Note: the PDK is modified. The flow below ran on ASAP7 with modified .lib files, in which the cells' delays, pin capacitances and power were randomly rescaled. The results are therefore not those of the original ASAP7. The other PDK files (.lef, .gds, wire RC) are unchanged.

--- src/rtl/mvm_arbiter.sv ---
// Round-robin arbiter/sequencer sharing one mvm crossbar between NUM_REQ requesters.
// Optional watchdog on the mvm_done wait is enabled by defining MVM_ARB_TIMEOUT_EN.
module mvm_arbiter #(
   parameter int NUM_REQ = 4,
   parameter int TIMEOUT = 1024
) (
   input  logic                       i_clk,
   input  logic                       i_reset,
   input  logic [NUM_REQ-1:0]         i_req,
   input  logic [NUM_REQ-1:0]         i_req_op,
   output logic [NUM_REQ-1:0]         o_grant,
   output logic [$clog2(NUM_REQ)-1:0] o_grant_idx,
   output logic [NUM_REQ-1:0]         o_done,
   output logic [NUM_REQ-1:0]         o_err,
   output logic                       o_busy,
   output logic                       o_mvm_start,
   output logic                       o_prog_wt,
   input  logic                       i_mvm_done
);
   localparam int IDXW = $clog2(NUM_REQ);

   generate
      if (NUM_REQ < 2 || TIMEOUT < 1) begin : g_bad_cfg
         $error("mvm_arbiter: NUM_REQ must be >= 2 and TIMEOUT >= 1");
      end
   endgenerate

   typedef enum logic [1:0] {S_IDLE, S_START, S_WAIT, S_DONE} state_t;

   state_t             r_state;
   logic [NUM_REQ-1:0] r_grant;
   logic [IDXW-1:0]    r_grant_idx;
   logic [IDXW-1:0]    r_rr_ptr;
   logic [NUM_REQ-1:0] r_done;
   logic               r_busy;
   logic               r_mvm_start;
   logic               r_prog_wt;
   logic [IDXW-1:0]    w_win;
   logic [IDXW:0]      w_j;

`ifdef MVM_ARB_TIMEOUT_EN
   localparam int CNT_W = $clog2(TIMEOUT + 1);
   logic [CNT_W-1:0]   r_cnt;
   logic [NUM_REQ-1:0] r_err;
`endif

   // Walk offsets high-to-low so the smallest offset from rr_ptr wins last.
   always_comb begin
      w_win = r_rr_ptr;
      w_j   = '0;
      for (int k = NUM_REQ - 1; k >= 0; k--) begin
         w_j = {1'b0, r_rr_ptr} + (IDXW+1)'(k);
         if (w_j >= (IDXW+1)'(NUM_REQ)) w_j = w_j - (IDXW+1)'(NUM_REQ);
         if (i_req[w_j[IDXW-1:0]]) w_win = w_j[IDXW-1:0];
      end
   end

   always_ff @(posedge i_clk or negedge i_reset) begin
      if (!i_reset) begin
         r_state     <= S_IDLE;
         r_grant     <= '0;
         r_grant_idx <= '0;
         r_rr_ptr    <= '0;
         r_done      <= '0;
         r_busy      <= 1'b0;
         r_mvm_start <= 1'b0;
         r_prog_wt   <= 1'b0;
`ifdef MVM_ARB_TIMEOUT_EN
         r_cnt       <= '0;
         r_err       <= '0;
`endif
      end else begin
         case (r_state)
            S_IDLE: begin
               if (|i_req) begin
                  r_state     <= S_START;
                  r_grant     <= NUM_REQ'(1) << w_win;
                  r_grant_idx <= w_win;
                  r_prog_wt   <= i_req_op[w_win];
                  r_mvm_start <= 1'b1;
                  r_busy      <= 1'b1;
               end
            end
            S_START: begin
               r_mvm_start <= 1'b0;
               r_state     <= S_WAIT;
`ifdef MVM_ARB_TIMEOUT_EN
               r_cnt       <= '0;
`endif
            end
            S_WAIT: begin
               if (i_mvm_done) begin
                  r_done  <= r_grant;
                  r_state <= S_DONE;
               end
`ifdef MVM_ARB_TIMEOUT_EN
               // Count reaches TIMEOUT on this WAIT cycle: give up with err.
               else if (r_cnt == CNT_W'(TIMEOUT - 1)) begin
                  r_done  <= r_grant;
                  r_err   <= r_grant;
                  r_state <= S_DONE;
               end else begin
                  r_cnt <= r_cnt + 1'b1;
               end
`endif
            end
            S_DONE: begin
               r_done    <= '0;
               r_grant   <= '0;
               r_busy    <= 1'b0;
               r_prog_wt <= 1'b0;
               r_rr_ptr  <= (r_grant_idx == IDXW'(NUM_REQ - 1)) ? '0 : r_grant_idx + 1'b1;
               r_state   <= S_IDLE;
`ifdef MVM_ARB_TIMEOUT_EN
               r_err     <= '0;
`endif
            end
            default: r_state <= S_IDLE;
         endcase
      end
   end

   assign o_grant     = r_grant;
   assign o_grant_idx = r_grant_idx;
   assign o_done      = r_done;
   assign o_busy      = r_busy;
   assign o_mvm_start = r_mvm_start;
   assign o_prog_wt   = r_prog_wt;
`ifdef MVM_ARB_TIMEOUT_EN
   assign o_err       = r_err;
`else
   assign o_err       = '0;
`endif

endmodule
--- config.mk ---
export PLATFORM = asap7
export DESIGN_NAME = mvm_arbiter
export DESIGN_NICKNAME = d
export VERILOG_FILES = /design/src/rtl/mvm_arbiter.sv
export SDC_FILE = /design/constraint.sdc
export NUM_CORES = 1
export LEC_CHECK = 0
export BUFFER_PORTS_ARGS = -buffer_cell BUFx2_ASAP7_75t_R
export CAP_MARGIN = 20
export CORE_MARGIN = 2.5
export CORE_UTILIZATION = 58
export CORNER = WC
export DETAILED_ROUTE_END_ITERATION = 6
export GPL_ROUTABILITY_DRIVEN = 1
export PLACE_DENSITY = 0.95
export SYNTH_ARGS = -nofsm -noshare
export SYNTH_HDL_FRONTEND = slang
export SYNTH_SLANG_ARGS = --single-unit
export WC_NLDM_LIB_FILES = /design/modified/asap7sc7p5t_AO_RVT_SS_nldm_211120.lib /design/modified/asap7sc7p5t_INVBUF_RVT_SS_nldm_220122.lib /design/modified/asap7sc7p5t_OA_RVT_SS_nldm_211120.lib /design/modified/asap7sc7p5t_SIMPLE_RVT_SS_nldm_211120.lib /design/modified/asap7sc7p5t_SEQ_RVT_SS_nldm_220123.lib
--- constraint.sdc ---
# times in ps, capacitances in fF
create_clock -name i_clk -period 590 [get_ports i_clk]
set_clock_uncertainty 10 [all_clocks]
set_input_delay 147.5 -clock i_clk [delete_from_list [all_inputs] [get_ports i_clk]]
set_output_delay 147.5 -clock i_clk [all_outputs]
set_load 1 [all_outputs]
--- asap7_excerpts/config.mk ---
# From asap7/config.mk (excerpt)
# The design's config.mk overrides what is set with ?=.
export DONT_USE_CELLS          = *x1p*_ASAP7* *xp*_ASAP7*
export DONT_USE_CELLS          += SDF* ICG*
export IO_PLACER_H             ?= M4
export IO_PLACER_V             ?= M5
export PLACE_DENSITY ?= 0.60
export MIN_ROUTING_LAYER       ?= M2
export MIN_CLK_ROUTING_LAYER   ?= M4
export MAX_ROUTING_LAYER       ?= M7
--- asap7_excerpts/tech.lef ---
# From asap7/lef/asap7_tech_1x_201209.lef (excerpt)
LAYER M2
  TYPE ROUTING ;
  DIRECTION HORIZONTAL ;
  WIDTH 0.018 ;
  PITCH 0.045 0.036 ;
END M2
LAYER M3
  TYPE ROUTING ;
  DIRECTION VERTICAL ;
  PITCH 0.036 ;
  WIDTH 0.018 ;
END M3
LAYER M4
  TYPE ROUTING ;
  DIRECTION HORIZONTAL ;
  PITCH 0.048 ;
  WIDTH 0.024 ;
END M4
LAYER M5
  TYPE ROUTING ;
  DIRECTION VERTICAL ;
  PITCH 0.048 ;
  WIDTH 0.024 ;
END M5
LAYER M6
  TYPE ROUTING ;
  DIRECTION HORIZONTAL ;
  PITCH 0.064 ;
  WIDTH 0.032 ;
END M6
LAYER M7
  TYPE ROUTING ;
  DIRECTION VERTICAL ;
  PITCH 0.064 ;
  WIDTH 0.032 ;
  TYPE ROUTING ;
  DIRECTION VERTICAL ;
END M7
# From asap7/lef/asap7sc7p5t_28_R_1x_220121a.lef (excerpt)
SITE asap7sc7p5t
  CLASS CORE ;
  SIZE 0.054 BY 0.270 ;
END asap7sc7p5t
--- asap7_excerpts/setRC.tcl ---
# From asap7/setRC.tcl (excerpt)
# Resistance in kohm and capacitance in fF, per um of wire. Final timing uses extracted values instead.
set_layer_rc -layer M2 -resistance 4.62311E-02 -capacitance 1.84542E-01
set_layer_rc -layer M3 -resistance 3.63251E-02 -capacitance 1.53955E-01
set_layer_rc -layer M4 -resistance 2.03083E-02 -capacitance 1.89434E-01
set_layer_rc -layer M5 -resistance 1.93005E-02 -capacitance 1.71593E-01
set_layer_rc -layer M6 -resistance 1.18619E-02 -capacitance 1.76146E-01
set_layer_rc -layer M7 -resistance 1.25311E-02 -capacitance 1.47030E-01
set_wire_rc -signal -resistance 3.23151E-02 -capacitance 1.73323E-01
set_wire_rc -clock -resistance 5.13971E-02 -capacitance 1.44549E-01
--- asap7_excerpts/modified/cells.lib ---
/* Modified .lib (not the original ASAP7 values) */
/* An excerpt, not the whole library; the values are the modified ones that the flow read. Cells:
   for some kinds of gate, the type with the most instances after synthesis. It also covers part of
   the worst setup path after synthesis. Some of that path's arcs have their delay table, with only
   the index points near the path's slews and loads. Further tables are examples, with their first
   few index points only. All files have the units and conditions of the first. Everything else is
   left out. */
/* /design/modified/asap7sc7p5t_AO_RVT_SS_nldm_211120.lib (modified) */
library (asap7sc7p5t_AO_RVT_SS_nldm_211120) {
  delay_model : table_lookup;
  capacitive_load_unit (1,ff);
  leakage_power_unit : "1pW";
  time_unit : "1ps";
  voltage_unit : "1V";
  nom_voltage : 0.63;
  lu_table_template (delay_template_7x7_x1) {
    variable_1 : input_net_transition;
    variable_2 : total_output_net_capacitance;
  }
  cell (AO21x1_ASAP7_75t_R) {
    area : 0.08748;
    leakage_power () {
      value : 2026.37;
    }
    pin (Y) {
      direction : output;
      function : "(A1 * A2) + (B)";
    }
    pin (A1) {
      direction : input;
      capacitance : 0.540231;
      rise_capacitance : 0.540231;
      fall_capacitance : 0.532413;
    }
    pin (A2) {
      direction : input;
      capacitance : 0.554665;
      rise_capacitance : 0.554415;
      fall_capacitance : 0.554665;
    }
    pin (B) {
      direction : input;
      capacitance : 0.555598;
      rise_capacitance : 0.551608;
      fall_capacitance : 0.555598;
    }
  }
  cell (AO31x2_ASAP7_75t_R) {
    area : 0.23328;
    pin (Y) {
      direction : output;
      function : "(A1 * A2 * A3) + (B)";
      timing () {
        related_pin : "A2";
        timing_sense : positive_unate;
        timing_type : combinational;
        cell_rise (delay_template_7x7_x1) {
          index_1 ("20, 40");
          index_2 ("1.44, 2.88, 5.76");
          values ( \
            "44.0615, 51.5149, 64.5362", \
            "50.2157, 57.6706, 70.7393" \
          );
        }
      }
    }
    pin (A1) {
      direction : input;
      capacitance : 1.07609;
      rise_capacitance : 1.06704;
      fall_capacitance : 1.07609;
    }
    pin (A2) {
      direction : input;
      capacitance : 0.999822;
      rise_capacitance : 0.999822;
      fall_capacitance : 0.997359;
    }
    pin (A3) {
      direction : input;
      capacitance : 0.990026;
      rise_capacitance : 0.990026;
      fall_capacitance : 0.98517;
    }
    pin (B) {
      direction : input;
      capacitance : 0.902181;
      rise_capacitance : 0.902181;
      fall_capacitance : 0.90174;
    }
  }
}
/* /design/modified/asap7sc7p5t_INVBUF_RVT_SS_nldm_220122.lib (modified) */
library (asap7sc7p5t_INVBUF_RVT_SS_nldm_211120) {
  lu_table_template (delay_template_7x7_x1) {
    variable_1 : input_net_transition;
    variable_2 : total_output_net_capacitance;
  }
  power_lut_template (power_template_7x7_x1) {
    variable_1 : input_transition_time;
    variable_2 : total_output_net_capacitance;
  }
  cell (BUFx2_ASAP7_75t_R) {
    area : 0.0729;
    leakage_power () {
      value : 2753.41;
    }
    pin (Y) {
      direction : output;
      function : "A";
    }
    pin (A) {
      direction : input;
      capacitance : 0.552085;
      rise_capacitance : 0.552085;
      fall_capacitance : 0.551949;
    }
  }
  cell (BUFx3_ASAP7_75t_R) {
    area : 0.08748;
    pin (Y) {
      direction : output;
      function : "A";
      timing () {
        related_pin : "A";
        timing_sense : positive_unate;
        timing_type : combinational;
        cell_rise (delay_template_7x7_x1) {
          index_1 ("5, 10");
          index_2 ("1.44, 2.88, 5.76, 11.52");
          values ( \
            "22.2607, 26.1489, 33.0409, 46.0674", \
            "24.0863, 27.958, 34.8632, 47.8958" \
          );
        }
      }
    }
    pin (A) {
      direction : input;
      capacitance : 0.640601;
      rise_capacitance : 0.640545;
      fall_capacitance : 0.640601;
    }
  }
  cell (INVx1_ASAP7_75t_R) {
    area : 0.04374;
    leakage_power () {
      value : 1145.6;
    }
    pin (Y) {
      direction : output;
      function : "!A";
      timing () {
        related_pin : "A";
        timing_sense : negative_unate;
        timing_type : combinational;
        cell_rise (delay_template_7x7_x1) {
          index_1 ("5, 10, 20");
          index_2 ("0.72, 1.44");
          values ( \
            "7.7501, 11.4062", \
            "9.13029, 12.8116", \
            "11.8638, 15.6225" \
          );
        }
      }
      internal_power () {
        related_pin : "A";
        rise_power (power_template_7x7_x1) {
          index_1 ("5, 10");
          index_2 ("0.72, 1.44, 2.88");
          values ( \
            "0.112178, 0.113909, 0.115141", \
            "0.108971, 0.111439, 0.11289" \
          );
        }
      }
    }
    pin (A) {
      direction : input;
      capacitance : 0.480376;
      rise_capacitance : 0.480376;
      fall_capacitance : 0.479833;
    }
  }
}
/* /design/modified/asap7sc7p5t_OA_RVT_SS_nldm_211120.lib (modified) */
library (asap7sc7p5t_OA_RVT_SS_nldm_211120) {
  lu_table_template (delay_template_7x7_x1) {
    variable_1 : input_net_transition;
    variable_2 : total_output_net_capacitance;
  }
  cell (OAI21x1_ASAP7_75t_R) {
    area : 0.11664;
    pin (Y) {
      direction : output;
      function : "(!A1 * !A2) + (!B)";
      timing () {
        related_pin : "A2";
        timing_sense : negative_unate;
        timing_type : combinational;
        cell_rise (delay_template_7x7_x1) {
          index_1 ("10, 20, 40, 80");
          index_2 ("0.72, 1.44, 2.88");
          values ( \
            "20.1392, 25.8246, 37.1422", \
            "23.263, 28.9765, 40.2447", \
            "28.3097, 34.771, 46.5831", \
            "35.0843, 43.2338, 57.2376" \
          );
        }
      }
    }
    pin (A1) {
      direction : input;
      capacitance : 0.791745;
      rise_capacitance : 0.791745;
      fall_capacitance : 0.78423;
    }
    pin (A2) {
      direction : input;
      capacitance : 0.673263;
      rise_capacitance : 0.673263;
      fall_capacitance : 0.671824;
    }
    pin (B) {
      direction : input;
      capacitance : 0.899021;
      rise_capacitance : 0.898313;
      fall_capacitance : 0.899021;
    }
  }
  cell (OAI22x1_ASAP7_75t_R) {
    area : 0.1458;
    leakage_power () {
      value : 3975.06;
    }
    pin (Y) {
      direction : output;
      function : "(!A1 * !A2) + (!B1 * !B2)";
    }
    pin (A1) {
      direction : input;
      capacitance : 0.759507;
      rise_capacitance : 0.753443;
      fall_capacitance : 0.759507;
    }
    pin (A2) {
      direction : input;
      capacitance : 0.866088;
      rise_capacitance : 0.866088;
      fall_capacitance : 0.864541;
    }
    pin (B1) {
      direction : input;
      capacitance : 0.693134;
      rise_capacitance : 0.693134;
      fall_capacitance : 0.691203;
    }
    pin (B2) {
      direction : input;
      capacitance : 0.799622;
      rise_capacitance : 0.799622;
      fall_capacitance : 0.791121;
    }
  }
}
/* /design/modified/asap7sc7p5t_SIMPLE_RVT_SS_nldm_211120.lib (modified) */
library (asap7sc7p5t_SIMPLE_RVT_SS_nldm_211120) {
  lu_table_template (delay_template_7x7_x1) {
    variable_1 : input_net_transition;
    variable_2 : total_output_net_capacitance;
  }
  power_lut_template (power_template_7x7_x1) {
    variable_1 : input_transition_time;
    variable_2 : total_output_net_capacitance;
  }
  cell (AND3x1_ASAP7_75t_R) {
    area : 0.08748;
    leakage_power () {
      value : 1824.44;
    }
    pin (Y) {
      direction : output;
      function : "(A * B * C)";
      timing () {
        related_pin : "A";
        timing_sense : positive_unate;
        timing_type : combinational;
        cell_rise (delay_template_7x7_x1) {
          index_1 ("5, 10");
          index_2 ("0.72, 1.44");
          values ( \
            "32.0394, 37.8678", \
            "33.2488, 39.0428" \
          );
        }
      }
      internal_power () {
        related_pin : "C";
        rise_power (power_template_7x7_x1) {
          index_1 ("5, 10");
          index_2 ("0.72, 1.44, 2.88");
          values ( \
            "0.113079, 0.117281, 0.121602", \
            "0.110381, 0.114489, 0.118806" \
          );
        }
      }
    }
    pin (A) {
      direction : input;
      capacitance : 0.609021;
      rise_capacitance : 0.607221;
      fall_capacitance : 0.609021;
    }
    pin (B) {
      direction : input;
      capacitance : 0.567358;
      rise_capacitance : 0.567358;
      fall_capacitance : 0.557202;
    }
    pin (C) {
      direction : input;
      capacitance : 0.566481;
      rise_capacitance : 0.566481;
      fall_capacitance : 0.554363;
    }
  }
  cell (NAND2x1_ASAP7_75t_R) {
    area : 0.08748;
    leakage_power () {
      value : 1050.5;
    }
    pin (Y) {
      direction : output;
      function : "(!A) + (!B)";
      timing () {
        related_pin : "B";
        timing_sense : negative_unate;
        timing_type : combinational;
        cell_fall (delay_template_7x7_x1) {
          index_1 ("10, 20, 40");
          index_2 ("0.72, 1.44");
          values ( \
            "10.375, 13.4982", \
            "13.2427, 16.8016", \
            "17.0935, 21.9806" \
          );
        }
      }
    }
    pin (A) {
      direction : input;
      capacitance : 0.850907;
      rise_capacitance : 0.850907;
      fall_capacitance : 0.821026;
    }
    pin (B) {
      direction : input;
      capacitance : 0.850488;
      rise_capacitance : 0.850404;
      fall_capacitance : 0.850488;
    }
  }
  cell (NOR2x1_ASAP7_75t_R) {
    area : 0.08748;
    leakage_power () {
      value : 1095.55;
    }
    pin (Y) {
      direction : output;
      function : "(!A * !B)";
      timing () {
        related_pin : "A";
        timing_sense : negative_unate;
        timing_type : combinational;
        cell_rise (delay_template_7x7_x1) {
          index_1 ("5, 10");
          index_2 ("0.72, 1.44, 2.88");
          values ( \
            "12.5502, 16.7353, 25.0142", \
            "14.0191, 18.2353, 26.5481" \
          );
        }
      }
    }
    pin (A) {
      direction : input;
      capacitance : 1.05303;
      rise_capacitance : 1.02266;
      fall_capacitance : 1.05303;
    }
    pin (B) {
      direction : input;
      capacitance : 1.07033;
      rise_capacitance : 1.07033;
      fall_capacitance : 1.0684;
    }
  }
  cell (OR2x2_ASAP7_75t_R) {
    area : 0.08748;
    leakage_power () {
      value : 2812.29;
    }
    pin (Y) {
      direction : output;
      function : "(A) + (B)";
      timing () {
        related_pin : "A";
        timing_sense : positive_unate;
        timing_type : combinational;
        cell_rise (delay_template_7x7_x1) {
          index_1 ("5, 10");
          index_2 ("1.44, 2.88, 5.76");
          values ( \
            "20.9387, 25.1978, 32.9065", \
            "22.4502, 26.7053, 34.4382" \
          );
        }
      }
    }
    pin (A) {
      direction : input;
      capacitance : 0.449382;
      rise_capacitance : 0.441411;
      fall_capacitance : 0.449382;
    }
    pin (B) {
      direction : input;
      capacitance : 0.46248;
      rise_capacitance : 0.46248;
      fall_capacitance : 0.461524;
    }
  }
  cell (TIEHIx1_ASAP7_75t_R) {
    area : 0.04374;
    leakage_power () {
      value : 1.10595;
    }
    pin (H) {
      direction : output;
      function : "1";
    }
  }
  cell (XNOR2x2_ASAP7_75t_R) {
    area : 0.16038;
    leakage_power () {
      value : 5346.33;
    }
    pin (Y) {
      direction : output;
      function : "(A * B) + (!A * !B)";
      timing () {
        related_pin : "A";
        timing_sense : positive_unate;
        timing_type : combinational;
        when : "B";
        cell_rise (delay_template_7x7_x1) {
          index_1 ("5, 10");
          index_2 ("1.44, 2.88");
          values ( \
            "26.7475, 31.6838", \
            "27.8575, 32.7955" \
          );
        }
      }
    }
    pin (A) {
      direction : input;
      capacitance : 0.956322;
      rise_capacitance : 0.95546;
      fall_capacitance : 0.956322;
    }
    pin (B) {
      direction : input;
      capacitance : 0.910318;
      rise_capacitance : 0.910318;
      fall_capacitance : 0.820067;
    }
  }
}
/* /design/modified/asap7sc7p5t_SEQ_RVT_SS_nldm_220123.lib (modified) */
library (asap7sc7p5t_SEQ_RVT_SS_nldm_220123) {
  lu_table_template (delay_template_7x7) {
    variable_1 : input_net_transition;
    variable_2 : total_output_net_capacitance;
  }
  power_lut_template (passive_power_template_7x1) {
    variable_1 : input_transition_time;
  }
  cell (DFFASRHQNx1_ASAP7_75t_R) {
    area : 0.37908;
    leakage_power () {
      value : 4284.7;
    }
    pin (QN) {
      direction : output;
      function : "IQN";
      timing () {
        related_pin : "CLK";
        timing_sense : non_unate;
        timing_type : rising_edge;
        cell_rise (delay_template_7x7) {
          index_1 ("5, 10, 20");
          index_2 ("0.72, 1.44");
          values ( \
            "50.5254, 55.9731", \
            "51.7596, 57.2171", \
            "54.2508, 59.7135" \
          );
        }
      }
    }
    pin (CLK) {
      direction : input;
      capacitance : 0.499079;
      rise_capacitance : 0.499079;
      fall_capacitance : 0.498405;
      internal_power () {
        when : "(!D * !RESETN * !SETN * !QN)";
        rise_power (passive_power_template_7x1) {
          index_1 ("5, 10, 20");
          values ( \
            "0.2059, 0.204375, 0.20196" \
          );
        }
      }
    }
    pin (D) {
      direction : input;
      capacitance : 0.606983;
      rise_capacitance : 0.606983;
      fall_capacitance : 0.599947;
    }
    pin (RESETN) {
      direction : input;
      capacitance : 0.809629;
      rise_capacitance : 0.809629;
      fall_capacitance : 0.806226;
    }
    pin (SETN) {
      direction : input;
      capacitance : 1.18037;
      rise_capacitance : 1.18037;
      fall_capacitance : 1.17978;
    }
    ff (IQN,IQNN) {
      clear : "!SETN";
      clocked_on : "CLK";
      next_state : "!D";
      preset : "!RESETN";
    }
  }
}
(results with the modified .lib)
The excerpt's cells in the synthesized netlist --
Instances and area:
- INVx1 | number 19, area 0.831 um^2
- DFFASRHQNx1 | number 17, area 6.444 um^2
- AND3x1 | number 8, area 0.700 um^2
- BUFx2 | number 7, area 0.510 um^2
- AO21x1 | number 6, area 0.525 um^2
- NAND2x1 | number 6, area 0.525 um^2
- OR2x2 | number 5, area 0.437 um^2
- OAI22x1 | number 4, area 0.583 um^2
- AO31x2 | number 2, area 0.467 um^2
- NOR2x1 | number 2, area 0.175 um^2
- XNOR2x2 | number 1, area 0.160 um^2
- OAI21x1 | number 1, area 0.117 um^2
- BUFx3 | number 1, area 0.087 um^2
- TIEHIx1 | number 1, area 0.044 um^2
- other types (17) | number 30, area 3.528 um^2
- total | number 110, area 15.134 um^2

Worst setup path after synthesis, arc by arc --
Ideal clock, no wire load.
Start of the path: path type input-to-reg, arrival at the input port 147.5 ps
Arcs:
- BUFx3 | arc A->Y, transitions rise->rise, slew at the input 0.0 ps, fanout 7, load capacitance 5.16 fF, cell delay 29.8 ps
- NAND2x1 | arc B->Y, transitions rise->fall, slew at the input 31.6 ps, fanout 1, load capacitance 0.28 fF, cell delay 12.8 ps
- OA211x2 | arc B->Y, transitions fall->fall, slew at the input 13.0 ps, fanout 3, load capacitance 1.55 fF, cell delay 68.7 ps
- OAI21x1 | arc A2->Y, transitions fall->rise, slew at the input 30.9 ps, fanout 4, load capacitance 1.85 fF, cell delay 35.4 ps
- AO221x1 | arc A2->Y, transitions rise->rise, slew at the input 50.8 ps, fanout 1, load capacitance 1.00 fF, cell delay 66.3 ps
- AO31x2 | arc A2->Y, transitions rise->rise, slew at the input 33.0 ps, fanout 1, load capacitance 0.61 fF, cell delay 43.7 ps
End of the path: arrival 404.3 ps, data required time 555.9 ps, slack 151.7 ps

(results with the modified .lib)
==> run_results.csv <==
group,metric,value,unit
power,comb_power_share,0.567,
critical_path,critPathMaxFanout,5,
layout,mostFrequentLayoutCells,"26 x BUFx2, 20 x INVx1, 17 x DFFASRHQNx1, 17 x TIEHIx1, 8 x AND3x1",
timing,setup_viol,0,
floorplanning,initial_core_util,0.620,
synthesis,yosys_warnings,1,
job,maxCapViolCount,0,
timing,maxSlewHeadroom,0.582,
floorplanning,dieArea,102,um2
floorplanning,core,24.4,um2
route,m3_length,150,um
timing,period_share,0.671,
worst_hold_path,min_path_type,"flop to flop",
critical_path,crit_chain,"BUFx2 -> NAND2x2 -> OA211x2 -> OAI21x1 -> AO221x1 -> AO31x2",
global_route,grt_pass1_wl,491,um
layout,fin_area,18.1,um2
layout,mostFrequentLayoutCell,"BUFx2",
critical_path,critPathLaunch,"i_req[2]",
layout,multi_input_area,6.91,um2
floorplanning,rows,18,
global_route,grt_pass1_vias,1019,
place,port_buffers,23,
power,intPower,0.101,mW
timing,worst_pin_slew,134,ps
synthesis,syn_area,15.1,um2
timing,tns,0,ps
global_route,grt_use_total,0.0379,
floorplanning,pin_count,28,
route,wl_m2,91,um
worst_hold_path,hp-start,"o_grant[1]",
worst_hold_path,holdPathStages,1,
cts,holdBufCountCts,0,
critical_path,crit_path_top_delay_cell,"OA211x2",
synthesis,synth_area_per_cell,0.138,um2
timing,timing.fmax,2.53,GHz
critical_path,crit_type,"input pin to flop",
cts,cts_setup_buffers,0,
synthesis,async_reset_ff_frac,1.00,
critical_path,start_kind,"input pin",
cts,clock-sinks,17,
cts,cts_resized,0,
status,status,"finished, final reports clean",
place,place_area,17.8,um2
cts,cts_tree,"built",
route,firstDrtPassIters,2,
cts,htree_levels,1,
place,dp_hpwl,261,um
layout,fin_nets,158,
route,finalWirelength,305,um
floorplanning,die_x,10.1,um
critical_path,end_kind,"flop",
route,drtIter0Drc,13,
route,route.m4.wl,41,um
power,p_sw_frac,0.357,
critical_path,reg2reg_depth,5,
route,drc,0,
layout,drive_above_1_share,0.322,
power,p_clk_frac,0.090,
timing,period_needed,396,ps
layout,register_area,6.44,um2
synthesis,synth_top_area_cell,"DFFASRHQNx1",
cts,cts-buffers-inserted,3,
timing,slew_viol_final,0,
critical_path,r2r_slack,208,ps
timing,timing.hold.ws,48.2,ps
power,peakVddDrop,4.01,mV
power,seqPwrFrac,0.343,
timing,hold_viol,0,
place,place_congestion,0.494,
critical_path,max_stage_delay,74,ps
cts,clkTransAtPathRegs,48,ps
cts,clk_latency,69,ps
synthesis,yosysTopAreaCellShare,0.426,
synthesis,ys_types,31,
global_route,grt_max_degree,18,
route,post_drt_wl_per_cell,1.68,um
power,switchingPower,0.0563,mW
layout,fill_cells,141,
critical_path,critPathArrivalTime,435,ps
cts,clk_path_buf_depth,2,
synthesis,synthTopCellsByArea,"DFFASRHQNx1 43%, INVx1 5.5%, AND3x1 4.6%",
power,p_per_area,8720,nW/um2
layout,area_growth,19.6,%
route,ant_nets,0,
layout,antenna_cells,0,
floorplanning,die_y,10.1,um
synthesis,synth-seq-cells,17,
synthesis,netlist_instances,110,
timing,rsz0062_at_grt,"no",
cts,root_buffer,"BUFx2",
global_route,overflow,0,
critical_path,worst_ep_required_time,629,ps
synthesis,synth-seq-area-share,0.426,
route,vias_per_cell,5.71,
route,num_vias,1039,
power,total_leakage_power,206,nW
synthesis,synth_flop_cell,"DFFASRHQNx1",
critical_path,r2r_start,"r_rr_ptr[0]",
==> sequential cells by signal (all words and copies together) (netlist names) <==
| name | cells |
|---|---|
| o_done | 4 |
| o_grant | 4 |
| o_grant_idx | 2 |
| r_rr_ptr | 2 |
| r_state | 2 |
| o_busy | 1 |
| o_mvm_start | 1 |
| o_prog_wt | 1 |
==> Yosys cell counts (2+ instances only) <==
cell type    count
BUFx2            7
AOI21x1          2
OA21x2           4
AO31x2           2
NOR2x1           2
OR2x2            5
DFFASRHQNx1     17
OAI22x1          4
AO32x1           2
AO22x1           2
AND2x2           4
AND3x1           8
OR3x1            3
OA211x2          2
INVx1           19
AO21x1           6
NAND2x1          6
AO221x1          2
==> cell families after synthesis <==
logic type             after synthesis  share of synthesized area
XOR/XNOR                             2                     0.0212
other                                2                    0.00578
buffers and inverters               29                      0.112
AND/OR/NAND/NOR                     32                      0.199
flip-flops                          17                      0.426
AO/OA/AOI/OAI                       28                      0.236
==> layout make-up <==
type                            instances  share of cell area
Clock buffer                            3              0.0121
Timing Repair Buffer                   23              0.0927
Tap cell                               36              0.0580
Multi-Input combinational cell         62               0.382
Inverter                               19              0.0459
Sequential cell                        17               0.356
Tie cell                               21              0.0508
Clock inverter                          1             0.00242
==> critical path, delay by kind of cell <==
| family | cells | cell delay (ps) |
|---|---|---|
| buffers and inverters | 1 | 36 |
| AND/OR/NAND/NOR | 1 | 19 |
| AO/OA/AOI/OAI | 4 | 231 |
==> layer usage <==
metal | up-vias | track usage | part of all wire
M1 | 411 | - | -
M2 | 545 | 0.0612 | 0.30
M3 | 68 | 0.0785 | 0.49
M4 | 15 | 0.0229 | 0.13
M5 | 0 | 0.0235 | 0.075
M6 | 0 | 0 | 0
M7 | - | 0 | 0
==> metrics by stage <==
stage	util	total power, mW	worst slack, ps	cells
floorplan	-	0.133	152	129
global placement	0.731	0.143	130	178
detailed placement	0.731	0.144	124	178
CTS	0.741	0.158	198	182
global route	0.741	0.164	191	182
finish	0.741	0.158	194	182
==> worst paths after layout <==
kind,endpoint
hold reg to reg,o_done[1]
hold / removal,o_done[1]
max in group asynchronous,o_done[1]
min in group asynchronous,o_done[3]
setup / recovery,o_prog_wt
setup reg to reg,o_prog_wt
==> power by group through the flow <==
stage               clock network [mW]  logic (mW)  registers [mW]
global placement                     0      0.0883          0.0545
global route                    0.0153      0.0938          0.0549
detailed placement                   0      0.0897          0.0548
finish                          0.0142      0.0894          0.0540
floorplan                            0      0.0851          0.0477
CTS                             0.0145      0.0900          0.0540
(Power assumes the default switching activity.)
